`src/rtl/comparator_bist.sv`:
```
// Built-in self test for a WIDTH-bit magnitude comparator.
// Sweeps every operand pair and tallies mismatching eq/gre/less responses.
module comparator_bist #(
   parameter int WIDTH  = 1,
   parameter int SETTLE = 1
) (
   input  logic             clk,
   input  logic             rst,
   input  logic             start,
   output logic [WIDTH-1:0] cmp_a,
   output logic [WIDTH-1:0] cmp_b,
   input  logic             cmp_eq,
   input  logic             cmp_gre,
   input  logic             cmp_less,
   output logic             busy,
   output logic             done,
   output logic             pass,
   output logic [7:0]       err_count,
   output logic [WIDTH-1:0] fail_a,
   output logic [WIDTH-1:0] fail_b
);

   localparam int IW = 2 * WIDTH;
   localparam logic [IW-1:0] IDX_MAX = '1;
   localparam logic [3:0] SETTLE_LAST = 4'(SETTLE - 1);

   typedef enum logic [1:0] {
      IDLE,
      DRIVE,
      SAMPLE,
      FINISH
   } state_t;

   state_t        state;
   state_t        state_nx;
   logic [IW-1:0] idx;
   logic [3:0]    settle_cnt;
   logic          first_fail;

   logic [2:0]    expected;
   logic [2:0]    response;
   logic          pair_fail;
   logic          settle_end;
   logic          idx_last;
   logic          launch;
   logic [7:0]    err_nx;

   // Operands are slices of the registered index, so they are glitch free.
   assign cmp_a = idx[IW-1:WIDTH];
   assign cmp_b = idx[WIDTH-1:0];

   always_comb begin
      expected   = {cmp_a == cmp_b, cmp_a > cmp_b, cmp_a < cmp_b};
      response   = {cmp_eq, cmp_gre, cmp_less};
      pair_fail  = (response != expected);
      settle_end = (settle_cnt == SETTLE_LAST);
      idx_last   = (idx == IDX_MAX);
      launch     = start && ((state == IDLE) || (state == FINISH));
      err_nx     = err_count;
      if (pair_fail && (err_count != 8'hFF))
         err_nx = err_count + 8'd1;
   end

   always_comb begin
      state_nx = state;
      unique case (state)
         IDLE: begin
            if (launch)
               state_nx = DRIVE;
         end
         DRIVE: begin
            if (settle_end)
               state_nx = SAMPLE;
         end
         SAMPLE: begin
            if (idx_last)
               state_nx = FINISH;
            else
               state_nx = DRIVE;
         end
         FINISH: begin
            if (launch)
               state_nx = DRIVE;
         end
         default: state_nx = IDLE;
      endcase
   end

   always_ff @(posedge clk) begin
      if (rst)
         state <= IDLE;
      else
         state <= state_nx;
   end

   always_ff @(posedge clk) begin
      if (rst) begin
         idx        <= '0;
         settle_cnt <= '0;
         first_fail <= 1'b0;
         busy       <= 1'b0;
         done       <= 1'b0;
         pass       <= 1'b0;
         err_count  <= '0;
         fail_a     <= '0;
         fail_b     <= '0;
      end else if (launch) begin
         idx        <= '0;
         settle_cnt <= '0;
         first_fail <= 1'b0;
         busy       <= 1'b1;
         done       <= 1'b0;
         pass       <= 1'b0;
         err_count  <= '0;
         fail_a     <= '0;
         fail_b     <= '0;
      end else begin
         unique case (state)
            DRIVE: begin
               if (settle_end)
                  settle_cnt <= '0;
               else
                  settle_cnt <= settle_cnt + 4'd1;
            end
            SAMPLE: begin
               err_count <= err_nx;
               if (pair_fail && !first_fail) begin
                  first_fail <= 1'b1;
                  fail_a     <= cmp_a;
                  fail_b     <= cmp_b;
               end
               // Pass is judged on the count including the final pair.
               if (idx_last) begin
                  busy <= 1'b0;
                  done <= 1'b1;
                  pass <= (err_nx == 8'd0);
               end else begin
                  idx <= idx + IW'(1);
               end
            end
            default: begin
            end
         endcase
      end
   end

endmodule

```
`config.mk`:
```
export PLATFORM = ihp-sg13g2
export DESIGN_NAME = comparator_bist
export DESIGN_NICKNAME = d
export VERILOG_FILES = /design/src/rtl/comparator_bist.sv
export SDC_FILE = /design/constraint.sdc
export NUM_CORES = 1
export LEC_CHECK = 0
export BUFFER_PORTS_ARGS = -buffer_cell sg13g2_buf_2
export CELL_PAD_IN_SITES_DETAIL_PLACEMENT = 1
export CELL_PAD_IN_SITES_GLOBAL_PLACEMENT = 1
export CORE_UTILIZATION = 42
export CTS_CLUSTER_SIZE = 7
export DETAILED_ROUTE_END_ITERATION = 10
export MAX_ROUTING_LAYER = Metal4
export PLACE_DENSITY_LB_ADDON = 0.12
export SYNTH_ARGS = -nofsm -noshare
export SYNTH_HDL_FRONTEND = slang
export SYNTH_SLANG_ARGS = --single-unit
```
`constraint.sdc`:
```
create_clock -name clk -period 2.1 [get_ports clk]
set_input_delay 0.63 -clock clk [delete_from_list [all_inputs] [get_ports clk]]
set_output_delay 0.63 -clock clk [all_outputs]
set_load 0.005 [all_outputs]
```
==> flow_summary.json, run 1 <==
{
  "status": "finished clean",
  "die_h_um": 104.0,
  "via_per_inst": 5.339,
  "holdBufCountCts": 0,
  "path_clk_slew_ns": 0.06,
  "worstMarginPinSlew_ns": 0.2477,
  "layout_commonest_cell": "buf_2",
  "mostFrequentLayoutCells": "buf_2, dfrbpq_1, tiehi",
  "grt_usage_pct": 7.196,
  "start_util_pct": 45.33,
  "grt_max_degree": 9,
  "finalClockSkew_ns": 0.007278,
  "grt_pass1_vias": 1051,
  "cp_top_family": "simple AND/OR/NAND/NOR gates",
  "fin_crit_sh_pct": 73.04,
  "final_nets": 177,
  "io_buffer_count": 20,
  "drv_fanout": 0,
  "timing.hold.ws_ns": 0.2952,
  "clk_latency_ns": 0.20,
  "fin_tns_setup_ns": 0,
  "wl_per_cell_um": 21.36,
  "hold_viol": 0,
  "max_freq_mhz": 652.0,
  "synth_cell_types": 25,
  "gr-total-overflow": 0,
  "crit_arrival_ns": 1.62,
  "instances_no_fill": 171,
  "synth_cells": 122,
  "p_switching_w": 0.0001187,
  "power_switching_share_pct": 15.78,
  "comb_power_share_pct": 4.9,
  "cts_tree": "done",
  "synth_area_um2": 1999,
  "setup_viol": 0,
  "antenna_found_initial": 0,
  "grt_pass1_wl_um": 6235,
  "cp-start-kind": "input pin",
  "cts-resized-gates": 0,
  "row_count": 17,
  "routed-via-count": 913,
  "peakVddDrop_mv": 2.343,
  "reg2reg_depth": 6,
  "crit_chain": "buf_2 > nor2b_1 > a22oi_1 > nand4_1 > a21oi_2 > nand3_1 > mux2_1",
  "avgSynthCellArea_um2": 16.39,
  "dieWidth_um": 104.0,
  "p_total_w": 0.0007517,
  "post-route-min-period_ns": 1.534,
  "drive_gt1_share_pct": 15.79,
  "clockBufferDepth": 2,
  "fin_ws_ns": 0.5662,
  "postCtsSetupBuffers": 0,
  "clock-sinks": 22,
  "htreeDepth": 2,
  "relSlewSlack_pct": 90.12,
  "hp-class": "register to register",
  "dp_hpwl_um": 2926,
  "clockPowerShare_pct": 19.0,
  "antenna_left": 0,
  "pre_cts_ws_ns": 0.3705,
  "fp.dieArea_um2": 10820,
  "intPower_w": 0.0006330,
  "seq_power_share_pct": 76.1,
  "crit_path_max_incr_delay_ns": 0.26,
  "ios": 21,
  "wl_metal4_um": 54,
  "critical_path_class": "input pin to register",
  "cp.depth": 7,
  "drt-initial-drc-count": 67,
  "cap_violations": 0,
  "ys_ff_latch": 22,
  "grt_setup_unrepaired": "false",
  "n_fill_cell": 319,
  "syn2layout_area_growth_pct": 19.87,
  "drtPass1Iterations": 4,
  "worstHoldPathCells": 2,
  "wl_metal3_um": 1607,
  "endpoint_kind": "register",
  "ys.warnings.count": 1,
  "p_leak_nw": 116.2,
  "cts_buffers": 5,
  "power_density_nw_per_um2": 313.6,
  "n_antenna_cell": 0,
  "wl_um": 3653,
  "crit_buf_inv": 1,
  "cts_root_buf": "buf_2",
  "tap_cells": 0,
  "placeableCoreArea_um2": 4411,
  "maxSlewViolCount": 0,
  "drcViolationCount": 0,
  "crit_required_ns": 2.19,
  "seq_area_frac_synth_pct": 53.90,
  "gp_congestion": 0.5942,
  "numPlacedInstances": 164,
  "wl_metal2_um": 1991,
  "cp_slowest_cell": "nand4_1",
  "cp_max_fo": 5
}
==> worst register-to-register path, stage delays in order, from the launching register on <==
cell	delay (ns)
dfrbpq_1	0.25
and2_1	0.12
a22oi_1	0.10
nand4_1	0.26
a21oi_2	0.20
nand3_1	0.13
mux2_1	0.15
==> path summary, 6_finish.rpt <==
check / startpoint / endpoint / slack (ns)
max reg2reg: idx[0]$_SDFFE_PP0P_ / err_count[6]$_SDFFE_PP0P_ / 0.79
min reg2reg: done$_SDFFE_PP0P_ / done$_SDFFE_PP0P_ / 0.30
min: done$_SDFFE_PP0P_ / done$_SDFFE_PP0P_ / 0.30
max: cmp_eq / err_count[6]$_SDFFE_PP0P_ / 0.57
==> through the flow <==
| step | cell area (um^2) | utilization [%] |
|---|---|---|
| final | 2397 | 54.34 |
| after global routing | 2397 | 54.34 |
| after CTS | 2397 | 54.34 |
| after detailed placement | 2341 | 53.06 |
| after global placement | 2341 | 53.06 |
| after floorplan | 2152 | - |
==> flip-flops by register name (all words and copies together), names as in the netlist <==
| name | flops |
|---|---|
| busy | 1 |
| done | 1 |
| err_count | 8 |
| fail_a | 1 |
| fail_b | 1 |
| first_fail | 1 |
| idx | 2 |
| pass | 1 |
| settle_cnt | 4 |
| state | 2 |
==> cell families (layout without fill, tap and decap cells) <==
logic type | after synthesis | after routing | share of synthesized area (%)
multiplexers | 1 | 1 | 0.9075
AND/OR/NAND/NOR | 65 | 65 | 29.13
other | 1 | 22 | 0.3630
flip-flops | 22 | 22 | 53.90
XOR/XNOR | 5 | 5 | 3.630
AO/OA/AOI/OAI | 19 | 19 | 9.526
buffers and inverters | 9 | 37 | 2.541
==> routing by layer <==
metal   up-vias  global-route usage, %  part of all wire [%]
Metal1      509                      -                     -
Metal2      395                  13.35                    55
Metal3        9                  7.876                    44
Metal4        0                 0.1353                   1.5
Metal5        -                      -                     0
==> synth_stat cells <==
| master | instances | area share, % |
|---|---|---|
| dfrbpq_1 | 22 | 54 |
| nor2_1 | 17 | 6.2 |
| a21oi_1 | 12 | 5.4 |
| nand3_1 | 10 | 4.5 |
| nand2_1 | 9 | 3.3 |
| inv_1 | 8 | 2.2 |
| nand2b_1 | 5 | 2.3 |
| nor2b_1 | 5 | 2.3 |
| nand3b_1 | 4 | 2.5 |
| nor3_1 | 4 | 1.8 |
| a21o_1 | 3 | 1.9 |
| nand4_1 | 3 | 1.6 |
| xnor2_1 | 3 | 2.2 |
| and2_1 | 2 | 0.91 |
| and3_1 | 2 | 1.3 |
| nor4_1 | 2 | 1.1 |
| o21ai_1 | 2 | 0.91 |
| xor2_1 | 2 | 1.5 |
| a21oi_2 | 1 | 0.73 |
| a22oi_1 | 1 | 0.54 |
| buf_1 | 1 | 0.36 |
| mux2_1 | 1 | 0.91 |
| nor2b_2 | 1 | 0.64 |
| or4_1 | 1 | 0.73 |
| tiehi | 1 | 0.36 |
==> layout make-up <==
class                           count  area (um^2)  share of cell area, %
Inverter                            8        43.55                  1.817
Tie cell                           22        159.7                  6.662
Sequential cell                    22         1078                  44.97
Clock inverter                      2        10.89                 0.4542
Timing Repair Buffer               22        196.0                  8.176
Clock buffer                        5        45.36                  1.893
Multi-Input combinational cell     90        863.7                  36.03
==> power by group through the flow <==
| stage | combinational (W) | clock [W] | sequential [W] |
|---|---|---|---|
| after floorplan | 0.0000228 | 0 | 0.000583 |
| after global placement | 0.0000353 | 0 | 0.000583 |
| after detailed placement | 0.0000360 | 0 | 0.000584 |
| after CTS | 0.0000361 | 0.000145 | 0.000572 |
| after global routing | 0.0000417 | 0.000168 | 0.000571 |
| final | 0.0000365 | 0.000143 | 0.000572 |
No activity file was read; power rests on OpenSTA's default activity.
==> inputs of run 2 (changes only) <==
Settings changed: CORE_UTILIZATION 42 to 39.
Clock period 2.1 ns to 1.3 ns, I/O delays scaled along.
==> run 2 against run 1 <==
Clock-buffer cell count unchanged; flip-flop and latch count is the same; sequential power is 63% higher; combinational power is 75% higher; clock power increased by 110%.
==> flow_summary.json, run 2 (synthesis gave the netlist of run 1 again) <==
{
  "mostFrequentLayoutCells": "tiehi, buf_2, dfrbpq_1",
  "row_count": 18,
  "antenna_left": 0,
  "pre_cts_ws_ns": -0.1205,
  "grt_max_degree": 9,
  "postCtsSetupBuffers": 0,
  "fin_tns_setup_ns": 0,
  "clockBufferDepth": 2,
  "drive_gt1_share_pct": 18.54,
  "htreeDepth": 2,
  "fin_ws_ns": 0.06845,
  "drv_fanout": 0,
  "routed-via-count": 949,
  "n_fill_cell": 348,
  "wl_per_cell_um": 20.47,
  "holdBufCountCts": 0,
  "reg.largest.list": "err_count (8), settle_cnt (4)",
  "cp_max_fo": 4,
  "die_h_um": 106.6,
  "grt_pass1_wl_um": 5976,
  "peakVddDrop_mv": 8.578,
  "p_total_w": 0.001294,
  "power_density_nw_per_um2": 518.2,
  "p_leak_nw": 138.2,
  "cp-start-kind": "input pin",
  "finalClockSkew_ns": 0.003184,
  "final_util_pct": 51.65,
  "crit_path_max_incr_delay_ns": 0.17,
  "cp_slowest_cell": "a21oi_1",
  "tap_cells": 0,
  "hold_viol": 0,
  "crit_top_cell": "a21oi_1",
  "gr-total-overflow": 0,
  "maxSlewViolCount": 0,
  "antenna_found_initial": 0,
  "cts_buffers": 5,
  "relSlewSlack_pct": 91.70,
  "critical_path_class": "input pin to register",
  "grt_pass1_vias": 1045,
  "final_nets": 184,
  "cap_violations": 0,
  "post-route-min-period_ns": 1.232,
  "clock-sinks": 22,
  "syn2layout_area_growth_pct": 24.86,
  "drtPass1Iterations": 4,
  "hp-class": "register to register",
  "ios": 21,
  "crit_arrival_ns": 1.30,
  "drt-initial-drc-count": 53,
  "crit_required_ns": 1.37,
  "status": "finished clean",
  "wl_um": 3643,
  "fin_crit_sh_pct": 94.73,
  "grt_setup_unrepaired": "false",
  "worstMarginPinSlew_ns": 0.2081,
  "dp_hpwl_um": 2850,
  "stdcell_area_um2": 2497,
  "clk_latency_ns": 0.19,
  "regMostFlops": "err_count",
  "io_buffer_count": 20,
  "max_freq_mhz": 812.0,
  "setup_viol": 0,
  "endpoint_kind": "register",
  "start_util_pct": 41.37,
  "cts_root_buf": "buf_4",
  "dieWidth_um": 106.6,
  "crit_chain": "buf_2 > nor2b_1 > a22oi_1 > nand4_1 > buf_4 > a21oi_1 > nand3_1 > a21oi_1",
  "drcViolationCount": 0,
  "place_area_um2": 2410,
  "n_antenna_cell": 0,
  "largest_reg_flops": 8,
  "cts_tree": "done",
  "via_per_inst": 5.331,
  "fp.dieArea_um2": 11360,
  "gp_congestion": 0.5820,
  "grt_usage_pct": 6.600,
  "path_clk_slew_ns": 0.04,
  "placeableCoreArea_um2": 4834,
  "cts-resized-gates": 0
}
[run 2: cell types whose count changed in the layout (fill, tap and decap cells not counted)]
cell	before	now
dfrbpq_1	22	20
buf_2	25	22
buf_1	2	5
buf_4	0	7
dfrbpq_2	0	2
[run 2: report_power, final]
group          internal [W]  total (W)  switching [W]
logic             0.0000263  0.0000637      0.0000374
registers          0.000925   0.000931     0.00000591
clock network      0.000146   0.000299       0.000153
[run 2: per-layer routing]
layer | up-vias | wire, um | share of wire (%) | track usage, %
Metal2 | 420 | 1965 | 54 | 11.72
Metal1 | 523 | - | - | -
Metal4 | 0 | 18 | 0.49 | 0
Metal3 | 6 | 1659 | 46 | 7.715
Metal5 | - | 0 | 0 | -
[run 2: critical path, delay by kind of cell]
kind	cells	cell delay, ns
buffers and inverters	2	0.19
AO/OA/AOI/OAI	3	0.37
AND/OR/NAND/NOR	3	0.36
[run 2: cell type report]
| cell class | instances | area [um^2] | area share (%) |
|---|---|---|---|
| Tie cell | 22 | 159.7 | 6.395 |
| Inverter | 8 | 43.55 | 1.744 |
| Clock inverter | 2 | 10.89 | 0.4360 |
| Multi-Input combinational cell | 90 | 863.7 | 34.59 |
| Clock buffer | 5 | 72.58 | 2.907 |
| Sequential cell | 22 | 1081 | 43.31 |
| Timing Repair Buffer | 29 | 264.9 | 10.61 |
[run 2: worst paths after layout]
check | depth (start not counted) | slack, ns | start | to
worst max register to register | 7 | 0.10 | idx[0]$_SDFFE_PP0P_ | err_count[2]$_SDFFE_PP0P_
worst min register to register | 2 | 0.29 | done$_SDFFE_PP0P_ | done$_SDFFE_PP0P_
worst min-delay path | 2 | 0.29 | done$_SDFFE_PP0P_ | done$_SDFFE_PP0P_
worst max-delay path | 8 | 0.07 | cmp_gre | err_count[2]$_SDFFE_PP0P_
[run 2: per-stage QoR]
stage,instances,hold slack [ns]
final,178,0.2888
after floorplan,143,0.2721
after detailed placement,171,0.2810
after global routing,178,0.3127
after CTS,178,0.2940
after global placement,171,0.2781
==> inputs of run 3 (changes only) <==
--- a/config.mk
+++ b/config.mk
@@ -7,7 +7,5 @@
 export LEC_CHECK = 0
 export BUFFER_PORTS_ARGS = -buffer_cell sg13g2_buf_2
-export CELL_PAD_IN_SITES_DETAIL_PLACEMENT = 1
-export CELL_PAD_IN_SITES_GLOBAL_PLACEMENT = 1
-export CORE_UTILIZATION = 39
+export CORE_UTILIZATION = 42
 export CTS_CLUSTER_SIZE = 7
 export DETAILED_ROUTE_END_ITERATION = 10
==> constraint.sdc (replaced) <==
create_clock -name clk -period 1.3 [get_ports clk]
set_input_delay 0.39 -clock clk [delete_from_list [all_inputs] [get_ports clk]]
set_output_delay 0.39 -clock clk [all_outputs]
set_load 0.05 [all_outputs]
==> run 3 against run 2 <==
Sequential power decreased by 0.6%; first-iteration DRC count is 11% higher; total power decreased by 5.4%; routed wire length decreased by 8.6%; clock skew grew 0.0011 ns; final cell count rose by 1.1%; cell area down 0.58%; setup slack improved by 0.057 ns; die area down 4.8%; critical endpoint is now err_count[6]$_SDFFE_PP0P_; largest power group unchanged; critical path depth did not move; sequential share of layout area is 0.25 points higher.
==> flow_summary.json, run 3 (synthesis gave the netlist of run 1 again) <==
{
  "status": "finished clean",
  "max_freq_mhz": 851.2,
  "via_per_inst": 5.222,
  "fin_crit_sh_pct": 90.37,
  "multiInputGateArea_um2": 863.7,
  "ios": 21,
  "placeableCoreArea_um2": 4411,
  "io_buffer_count": 20,
  "grt_setup_unrepaired": "false",
  "final_nets": 186,
  "pre_cts_ws_ns": -0.08746,
  "htreeDepth": 2,
  "grt_max_degree": 9,
  "layout_commonest_cell": "buf_2",
  "hp-class": "register to register",
  "antenna_left": 0,
  "drive_gt1_share_pct": 17.78,
  "mostFrequentLayoutCells": "buf_2, tiehi, dfrbpq_1",
  "cap_violations": 0,
  "drcViolationCount": 0,
  "endpoint_kind": "register",
  "relSlewSlack_pct": 92.13,
  "post-route-min-period_ns": 1.175,
  "setup_viol": 0,
  "gp_congestion": 0.5691,
  "fin_ws_ns": 0.1252,
  "die_h_um": 104.0,
  "cts_buffers": 5,
  "cts_root_buf": "buf_2",
  "drtPass1Iterations": 4,
  "grt_pass1_wl_um": 5594,
  "wl_um": 3330,
  "routed-via-count": 940,
  "finalClockSkew_ns": 0.004236,
  "crit_required_ns": 1.38,
  "power_density_nw_per_um2": 492.9,
  "crit_arrival_ns": 1.26,
  "start_util_pct": 45.33,
  "gr-total-overflow": 0,
  "clockBufferDepth": 2,
  "stdcell_area_um2": 2482,
  "drv_fanout": 0,
  "reg.largest.list": "err_count (8), settle_cnt (4)",
  "cp_max_fo": 5,
  "dieWidth_um": 104.0,
  "dp_hpwl_um": 2652,
  "row_count": 17,
  "fp.dieArea_um2": 10820,
  "cts_tree": "done",
  "grt_pass1_vias": 1020,
  "drt-initial-drc-count": 59,
  "regMostFlops": "err_count",
  "place_area_um2": 2422,
  "path_clk_slew_ns": 0.07,
  "tap_cells": 0,
  "holdBufCountCts": 0,
  "syn2layout_area_growth_pct": 24.14,
  "grt_usage_pct": 6.548,
  "n_fill_cell": 270,
  "cp-start-kind": "input pin",
  "antenna_found_initial": 0,
  "p_leak_nw": 124.9,
  "clock-sinks": 22,
  "wl_per_cell_um": 18.50,
  "timing.hold.ws_ns": 0.3000,
  "critical_path_class": "input pin to register",
  "peakVddDrop_mv": 3.127,
  "hold_viol": 0,
  "largest_reg_flops": 8,
  "maxSlewViolCount": 0,
  "n_antenna_cell": 0,
  "worstMarginPinSlew_ns": 0.1974,
  "ff_latch_area_um2": 1081,
  "clk_latency_ns": 0.19
}
run 3: where the power goes:
part	switching, W	total, W	internal, W
Clock	0.000146	0.000228	0.0000817
Sequential	0.00000571	0.000925	0.000919
Combinational	0.0000442	0.0000709	0.0000267
run 3: cell type report:
type,instances,share of cell area (%)
Clock buffer,5,1.827
Timing Repair Buffer,31,11.18
Inverter,8,1.754
Tie cell,22,6.433
Multi-Input combinational cell,90,34.80
Clock inverter,2,0.4386
Sequential cell,22,43.57
run 3: critical path, stage by stage:
cell     delay, ns
buf_2         0.06
nor2b_1       0.07
a22oi_1       0.10
nand4_1       0.13
buf_4         0.11
a21oi_2       0.12
nand3_1       0.12
mux2_1        0.15
run 3: metal layers:
metal,part of all wire [%],up-vias,GRT usage [%],routed length (um)
Metal3,46,8,7.775,1540
Metal4,1.4,0,0,46
Metal1,-,524,-,-
Metal5,0,-,-,0
Metal2,52,408,11.45,1743
run 3: path summary, 6_finish.rpt:
| kind | from | depth (start not counted) | to | slack (ns) |
|---|---|---|---|---|
| max | cmp_gre | 8 | err_count[6]$_SDFFE_PP0P_ | 0.13 |
| min | pass$_SDFFE_PP0P_ | 2 | pass$_SDFFE_PP0P_ | 0.30 |
| max reg2reg | idx[0]$_SDFFE_PP0P_ | 7 | err_count[6]$_SDFFE_PP0P_ | 0.13 |
| min reg2reg | pass$_SDFFE_PP0P_ | 2 | pass$_SDFFE_PP0P_ | 0.30 |
run 3: stage by stage:
stage,utilization (%),power [W],setup TNS [ns],cells
2_1_floorplan,-,0.0009860,0,143
3_3_place_gp,54.92,0.001011,-0.1132,173
3_5_place_dp,54.92,0.001012,-0.2942,173
4_1_cts,56.19,0.001234,0,180
5_1_grt,56.27,0.001271,0,180
6_report,56.27,0.001224,0,180
run 3: what timing repair did:
| item | 4_1_cts | 5_1_grt |
|---|---|---|
| setup buffers | 0 | 0 |
| resized for setup | 0 | 2 |
| endpoints found under the setup margin | 0 | 2 |
